==> src/rtl/prog_loader.sv <==
// prog_loader: boot-stage frame receiver. It parses SYNC/BASE/COUNT/(HI,LO)*/CSUM
// frames from a byte stream, writes each word into CPU program RAM and releases the
// CPU (PC_Enable) only once the frame checksum verifies.
module prog_loader #(
    parameter int unsigned DATA_W    = 11,
    parameter int unsigned ADDR_W    = 3,
    parameter logic [7:0]  SYNC_BYTE = 8'hA5,
    parameter int unsigned TIMEOUT   = 255
) (
    input  logic              clk,
    input  logic              reset,
    input  logic              rx_valid,
    input  logic [7:0]        rx_data,
    output logic [DATA_W-1:0] RAM_Write_Data,
    output logic [ADDR_W-1:0] RAM_Write_Address,
    output logic              RAM_Write_Enable,
    output logic              PC_Enable,
    output logic              busy,
    output logic              done,
    output logic              error
);

    localparam int unsigned HI_W  = DATA_W - 8;
    localparam int unsigned DEPTH = 1 << ADDR_W;
    localparam int unsigned TW    = $clog2(TIMEOUT + 1);

    localparam logic [2:0] StIdle   = 3'd0;
    localparam logic [2:0] StAddr   = 3'd1;
    localparam logic [2:0] StCount  = 3'd2;
    localparam logic [2:0] StDataHi = 3'd3;
    localparam logic [2:0] StDataLo = 3'd4;
    localparam logic [2:0] StCheck  = 3'd5;
    localparam logic [2:0] StRun    = 3'd6;
    localparam logic [2:0] StError  = 3'd7;

    logic [2:0]        state_q, state_d;
    logic [ADDR_W-1:0] addr_q, addr_d;
    logic [ADDR_W:0]   remaining_q, remaining_d;
    logic [HI_W-1:0]   hi_q, hi_d;
    logic [7:0]        csum_q, csum_d;
    logic [TW-1:0]     idle_q, idle_d;
    logic [DATA_W-1:0] wdata_d;
    logic [ADDR_W-1:0] waddr_d;
    logic              we_d;
    logic              in_frame;
    logic              busy_d;
    logic              is_sync;
    logic              count_ok;

    assign is_sync  = (rx_data == SYNC_BYTE);
    assign count_ok = (rx_data != 8'd0) && ({24'd0, rx_data} <= DEPTH);
    assign in_frame = (state_q == StAddr) || (state_q == StCount) || (state_q == StDataHi) ||
                      (state_q == StDataLo) || (state_q == StCheck);
    assign busy_d   = (state_d == StAddr) || (state_d == StCount) || (state_d == StDataHi) ||
                      (state_d == StDataLo) || (state_d == StCheck);

    // Next-state logic: frame parsing, checksum accumulation, write generation, timeout
    always_comb begin
        state_d     = state_q;
        addr_d      = addr_q;
        remaining_d = remaining_q;
        hi_d        = hi_q;
        csum_d      = csum_q;
        idle_d      = '0;
        wdata_d     = RAM_Write_Data;
        waddr_d     = RAM_Write_Address;
        we_d        = 1'b0;

        case (state_q)
            StIdle, StError: begin
                if (rx_valid && is_sync) begin
                    state_d = StAddr;
                    csum_d  = 8'd0;
                end
            end
            StAddr: begin
                if (rx_valid) begin
                    if (rx_data[7:ADDR_W] != '0) begin
                        state_d = StError;
                    end else begin
                        addr_d  = rx_data[ADDR_W-1:0];
                        csum_d  = csum_q + rx_data;
                        state_d = StCount;
                    end
                end
            end
            StCount: begin
                if (rx_valid) begin
                    if (!count_ok) begin
                        state_d = StError;
                    end else begin
                        remaining_d = rx_data[ADDR_W:0];
                        csum_d      = csum_q + rx_data;
                        state_d     = StDataHi;
                    end
                end
            end
            StDataHi: begin
                if (rx_valid) begin
                    if (rx_data[7:HI_W] != '0) begin
                        state_d = StError;
                    end else begin
                        hi_d    = rx_data[HI_W-1:0];
                        csum_d  = csum_q + rx_data;
                        state_d = StDataLo;
                    end
                end
            end
            StDataLo: begin
                if (rx_valid) begin
                    wdata_d     = {hi_q, rx_data};
                    waddr_d     = addr_q;
                    we_d        = 1'b1;
                    addr_d      = addr_q + ADDR_W'(1);
                    remaining_d = remaining_q - (ADDR_W + 1)'(1);
                    csum_d      = csum_q + rx_data;
                    state_d     = (remaining_q == (ADDR_W + 1)'(1)) ? StCheck : StDataHi;
                end
            end
            StCheck: begin
                // Words are already in RAM; a mismatch only withholds the CPU release
                if (rx_valid) begin
                    state_d = (rx_data == csum_q) ? StRun : StError;
                end
            end
            StRun: begin
                state_d = StRun;
            end
            default: begin
                state_d = StIdle;
            end
        endcase

        // Idle-cycle watchdog inside a frame; a byte on the expiry cycle still wins
        if (in_frame && !rx_valid) begin
            if (idle_q == TW'(TIMEOUT - 1)) begin
                state_d = StError;
            end else begin
                idle_d = idle_q + TW'(1);
            end
        end
    end

    // State and registered outputs; outputs are decoded from the next state
    always_ff @(posedge clk) begin
        if (reset) begin
            state_q           <= StIdle;
            addr_q            <= '0;
            remaining_q       <= '0;
            hi_q              <= '0;
            csum_q            <= 8'd0;
            idle_q            <= '0;
            RAM_Write_Data    <= '0;
            RAM_Write_Address <= '0;
            RAM_Write_Enable  <= 1'b0;
            PC_Enable         <= 1'b0;
            busy              <= 1'b0;
            done              <= 1'b0;
            error             <= 1'b0;
        end else begin
            state_q           <= state_d;
            addr_q            <= addr_d;
            remaining_q       <= remaining_d;
            hi_q              <= hi_d;
            csum_q            <= csum_d;
            idle_q            <= idle_d;
            RAM_Write_Data    <= wdata_d;
            RAM_Write_Address <= waddr_d;
            RAM_Write_Enable  <= we_d;
            PC_Enable         <= (state_d == StRun);
            busy              <= busy_d;
            done              <= (state_d == StRun);
            error             <= (state_d == StError);
        end
    end

endmodule

==> config.mk <==
export PLATFORM = ihp-sg13g2
export DESIGN_NAME = prog_loader
export DESIGN_NICKNAME = d
export VERILOG_FILES = /design/src/rtl/prog_loader.sv
export SDC_FILE = /design/constraint.sdc
export NUM_CORES = 1
export LEC_CHECK = 0
export BUFFER_PORTS_ARGS = -buffer_cell sg13g2_buf_1
export CAP_MARGIN = 10
export CORE_UTILIZATION = 40
export DETAILED_ROUTE_END_ITERATION = 6
export PLACE_DENSITY = 0.68
export SLEW_MARGIN = 20
export SYNTH_ARGS = -nofsm -noshare
export SYNTH_HDL_FRONTEND = slang
export SYNTH_SLANG_ARGS = --single-unit
==> constraint.sdc <==
create_clock -name clk -period 1.4 [get_ports clk]
set_input_delay 0.07 -clock clk [delete_from_list [all_inputs] [get_ports clk]]
set_output_delay 0.07 -clock clk [all_outputs]
set_load 0.03 [all_outputs]
==> results of run 1 <==
synthesized netlist by cell type:
master	number	area (µm²)
nand2_1	53	384.7
a21oi_1	47	426.4
dfrbpq_1	47	2302
nor2_1	32	232.2
o21ai_1	24	217.7
buf_1	17	123.4
nand3_1	15	136.1
inv_1	12	65.32
a22oi_1	11	119.3
a21o_1	9	114.3
xor2_1	9	130.6
nand3b_1	8	101.6
nor3_1	8	72.58
xnor2_1	8	116.1
a221oi_1	7	101.6
nand2b_1	7	63.50
nand4_1	7	76.20
and2_1	6	54.43
or2_1	6	54.43
buf_2	5	45.36
and3_1	4	50.80
nor4_1	4	43.55
or4_1	4	58.06
buf_8	3	70.76
a21oi_2	2	29.03
mux2_1	2	36.29
nor3_2	2	32.66
buf_16	1	45.36
buf_4	1	14.52
nand2_2	1	10.89
nor2_2	1	10.89
nor2b_1	1	9.072
tiehi	1	7.258
logic make-up (layout without fill, tap and decap cells):
logic type	Yosys count	in the layout	share of synthesized area, %
buf+inv	39	101	6.807
flops	47	47	42.98
other cells	1	47	0.1355
simple gates	159	159	25.98
xor+xnor	17	17	4.606
compound gates	100	100	18.82
mux	2	2	0.6773
worst max-delay path, stage by stage (launching register included):
cell,delay [ns]
dfrbpq_2,0.24
a21oi_2,0.09
a221oi_1,0.26
or4_1,0.18
buf_2,0.10
nand3_1,0.11
a22oi_1,0.11
o21ai_1,0.07
a21oi_1,0.08
per-stage QoR:
stage | hold WS, ns | setup slack (ns) | std cells | utilization, %
CTS | 0.07399 | 0.01160 | 469 | 46.79
finish | 0.06597 | 0.03203 | 473 | 47.25
floorplan | 0.1758 | 0.1020 | 411 | -
global route | 0.07850 | -0.08543 | 473 | 47.25
detailed placement | 0.2909 | -0.03553 | 458 | 45.54
global placement | 0.2805 | 0.02617 | 458 | 45.54
where the power goes:
| part | switching, W | internal [W] |
|---|---|---|
| logic | 0.000411 | 0.000238 |
| clock network | 0.000297 | 0.000239 |
| registers | 0.0000552 | 0.00194 |
| total | 0.000763 | 0.00241 |
final timing paths:
check	slack (ns)	depth (start not counted)	from	to
max	0.03	8	csum_q[2]	csum_q[5]
min	0.07	2	reset	state_q[2]
max reg2reg	0.03	8	csum_q[2]	csum_q[5]
min reg2reg	0.30	2	RAM_Write_Address[2]	RAM_Write_Address[2]
routing by layer:
layer	GRT usage, %	share of wire, %	vias up
Metal5	0	0	-
Metal1	-	-	1472
Metal4	0.02038	3.0	0
Metal2	16.98	55	1254
Metal3	8.996	42	57
sequential cells by signal (all words and copies together) (netlist names):
signal,count
RAM_Write_Data,11
csum_q,8
idle_q,8
remaining_q,4
RAM_Write_Address,3
addr_q,3
hi_q,3
state_q,3
RAM_Write_Enable,1
busy,1
done,1
error,1
area by class of cell:
class	instances	area (µm²)	share of cell area, %
clock inverters	1	5.443	0.08818
flip-flops and latches	47	2308	37.39
inverters	12	65.32	1.058
tie cells	47	341.1	5.526
multi-input cells	278	2725	44.15
clock buffers	9	130.6	2.116
repair buffers	79	596.9	9.671
what timing repair did:
| item | 4_1_cts | 5_1_grt |
|---|---|---|
| hold buffers | 0 | 0 |
| pin swaps | 3 | 7 |
| setup buffers | 1 | 4 |
| endpoints found under the setup margin | 2 | 5 |
| resized for setup | 3 | 9 |
==> metrics, run 1 <==
fmax 731.0 MHz; Slew Limit Headroom 89.91%; PD cells 514.6 nW/µm²; Vias/cell 5.884; first-pass GRT wire length 16410 µm; antenna violations before repair 0; Synth Instances 365; DP Area 5949 µm²; Worst Max-Slew Pin Slew 0.2530 ns; die width 150.7 µm; htree depth 3; CTS sink count 47; Pins Over Slew Limit 0; Num CTS Buffers 9; synthesized flop and latch total 47; max-cap check violation count 0; Taps Inserted 0; core area 13060 µm²; # fillers 830; layout cell share with drive strength beyond 1 6.765%; synthesized area 5358 µm²; n_diodes 0; GR Overflow Total 0; status finished clean; nets@finish 485; Netlist cell types 33; post-route DRC violation count 0; required time of the critical path 1.51 ns; worst-case clock buffer depth 2; Die Area 22720 µm²; total negative slack 0 ns; fin crit share 97.71%; vias in the first global route 2734; total power 0.003177 W; CP Data Arrival Time 1.48 ns; row cnt 30; Root Buffer Master buf_4; antenna-violating nets left 0; DPL Wire Length 7676 µm; WL Metal4 302 µm; DR pass1 iterations 4; DRT Metal2 WL 5432 µm; sequential area share after synthesis 42.98%; post-synthesis to final-layout area growth 15.20%; total detailed-routing wirelength 9958 µm; gr usage total 6.269%; critical path class reg -> reg; crit start category flip-flop; DR iter-0 viols 215; Leak Pwr 442.7 nW; largest net degree at the start of global routing 9; Final Hold Vio Count 0; Max VDD drop 12800 µV; GPL Wtd Cong 0.4873; CTS tree built; Setup Viol. Count Final 0; wire length on Metal3 4223 µm; Tmin final 1.368 ns; Yosys warning count 1; port buffer count 29; commonest cells after routing, fill and taps aside buf_1, nand2_1, tiehi, dfrbpq_1, a21oi_1; Worst setup EP type flip-flop; Mapped Avg Cell Area 14.68 µm²; RSZ-0062 raised after global routing true; most common cell after layout, fill and taps aside buf_1; max-fanout violation count 0; vias 2783; initial core utilization 41.01%; final instance area 6173 µm²; Clk Latency, worst-skew pair 0.24 ns; I/O pins 30; Critical Path Fanout Max 6; Hold WC Path Type in -> reg; clock-pin slew on the worst setup and hold paths 0.05 ns; Layout Skew 0.007364 ns; Die Y 150.7 µm; drt wl/cell 21.05 µm
Note: power is estimated with default switching activity, not from simulation.
==> run 2: changes to the inputs <==
--- a/config.mk
+++ b/config.mk
@@ -5,8 +5,10 @@
 export SDC_FILE = /design/constraint.sdc
 export NUM_CORES = 1
 export LEC_CHECK = 0
+export ABC_AREA = 0
 export BUFFER_PORTS_ARGS = -buffer_cell sg13g2_buf_1
 export CAP_MARGIN = 10
+export CORE_MARGIN = 20
 export CORE_UTILIZATION = 40
 export DETAILED_ROUTE_END_ITERATION = 6
 export PLACE_DENSITY = 0.68
==> constraint.sdc (replaced) <==
create_clock -name clk -period 1.2 [get_ports clk]
set_input_delay 0.06 -clock clk [delete_from_list [all_inputs] [get_ports clk]]
set_output_delay 0.06 -clock clk [all_outputs]
set_load 0.03 [all_outputs]
==> run 2 against run 1 <==
Net effect:
- critical path type unchanged
- clock skew rose by 0.0017 ns
- routed wire length rose by 10%
- the flow now finishes with violations (setup timing)
- critical endpoint is now csum_q[7]
- first-iteration DRC count fell by 20%
- largest power group unchanged
==> metrics, run 2 (synthesized netlist as in run 1, its figures left out) <==
failing checks setup timing; Die Y 155.7 µm; first-pass GRT wire length 17510 µm; GPL Wtd Cong 0.4660; area taken by multi-input logic gates 2769 µm²; Leak Pwr 392.9 nW; vias 2952; min setup slack post-route -0.1054 ns; GR Overflow Total 0; Tmin final 1.305 ns; layout cell share with drive strength beyond 1 10.42%; nets@finish 535; Largest delay share family, worst path simple AND/OR/NAND/NOR gates; DRT Metal2 WL 5801 µm; most common cell after layout, fill and taps aside buf_1; fmax 766.0 MHz; biggest regs RAM_Write_Data x11, csum_q x8, idle_q x8; Reg area 2312 µm²; Layout Skew 0.009081 ns; port buffer count 29; Finished Layout Cells 528; CP Data Arrival Time 1.43 ns; Die Area 24250 µm²; antenna-violating nets left 0; max-fanout violation count 0; Worst Max-Slew Pin Slew 0.2202 ns; I/O pins 30; core area 12630 µm²; status finished with violations; drt wl/cell 20.82 µm; DR iter-0 viols 171; total detailed-routing wirelength 10990 µm; crit start category flip-flop; cts hold-fix bufs 0; Max VDD drop 10440 µV; total negative slack -0.3291 ns; row cnt 29; required time of the critical path 1.32 ns; CTS sink count 47; initial core utilization 42.43%; sequence of cells on the critical path nand3_1 > a221oi_1 > or4_1 > a22oi_1 > nor4_2 > mux2_1 > a21oi_2; antenna violations before repair 0; Vias/cell 5.591; Num CTS Buffers 9; Worst Path Buf+Inv 0; n_diodes 0; DPL Wire Length 8653 µm; commonest cells after routing, fill and taps aside buf_1, nand2_1, tiehi, a21oi_1, dfrbpq_1; CTS tree built; max-cap check violation count 0; max reg flops 11; WL Metal4 510 µm; Setup Viol. Count Final 4; highest routed layer Metal4; fin crit share 108.8%; critical path class reg -> reg; CP max stage cell a221oi_1; Largest Register RAM_Write_Data; PD cells 587.5 nW/µm²; placed insts 509; gr usage total 6.260%; Critical Path Fanout Max 3; setup slack after placement -0.1599 ns; Final Hold Vio Count 0; # fillers 749; Hold WC Path Type in -> reg; Root Buffer Master buf_4; worst-case clock buffer depth 2; clock-pin slew on the worst setup and hold paths 0.05 ns; post-synthesis to final-layout area growth 25.30%; Taps Inserted 0; Worst setup EP type flip-flop; htree depth 3; Crit path largest cell delay 0.24 ns; RSZ-0062 raised after global routing true; post-route DRC violation count 0; vias in the first global route 2874; wire length on Metal3 4679 µm; Pins Over Slew Limit 0; die width 155.7 µm; Clk Latency, worst-skew pair 0.24 ns; largest net degree at the start of global routing 9; Slew Limit Headroom 91.22%; DR pass1 iterations 4; WHS 0.07145 ns
[run 2: layout make-up]
class	instances	area share, %
Tie cell	47	5.081
Inverter	12	1.000
Clock inverter	1	0.08108
Sequential cell	47	34.43
Clock buffer	14	2.486
Timing Repair Buffer	129	15.68
Multi-Input combinational cell	278	41.24
[run 2: path summary, 6_finish.rpt]
| path | slack (ns) | cells past startpoint | start | endpoint |
|---|---|---|---|---|
| worst min-delay path | 0.07 | 2 | reset | state_q[2] |
| worst min register to register | 0.30 | 2 | RAM_Write_Data[6] | RAM_Write_Data[6] |
| worst max register to register | -0.11 | 7 | csum_q[0] | csum_q[7] |
| worst max-delay path | -0.11 | 7 | csum_q[0] | csum_q[7] |
[run 2: through the flow]
stage / instance area [µm²] / total power [W] / util (%)
2_1_floorplan: 5714 / 0.002900 / -
3_3_place_gp: 6414 / 0.003197 / 50.79
3_5_place_dp: 6414 / 0.003222 / 50.79
4_1_cts: 6672 / 0.003934 / 52.83
5_1_grt: 6713 / 0.004116 / 53.16
6_report: 6713 / 0.003944 / 53.16
[run 2: per-layer routing]
metal / up-vias / global-route usage [%]
Metal4: 0 / 0.1907
Metal5: - / 0
Metal2: 1278 / 16.22
Metal1: 1581 / -
Metal3: 93 / 9.461
[run 2: worst register-to-register path: cells and delay by family, from the launching register on]
family           cells  stage delay [ns]
AO/OA/AOI/OAI        3             0.38
flip-flops           1             0.20
multiplexers         1             0.19
AND/OR/NAND/NOR      3             0.42
[run 2: report_power, final]
| group | internal [W] | switching [W] |
|---|---|---|
| clock network | 0.000325 | 0.000373 |
| registers | 0.00226 | 0.0000560 |
| logic | 0.000385 | 0.000544 |
| total | 0.00297 | 0.000973 |
[run 2: repair_timing]
| action | CTS | global route |
|---|---|---|
| setup buffers | 6 | 4 |
| pin swaps | 6 | 13 |
| gates resized for setup | 8 | 11 |
| setup endpoints to repair | 10 | 37 |
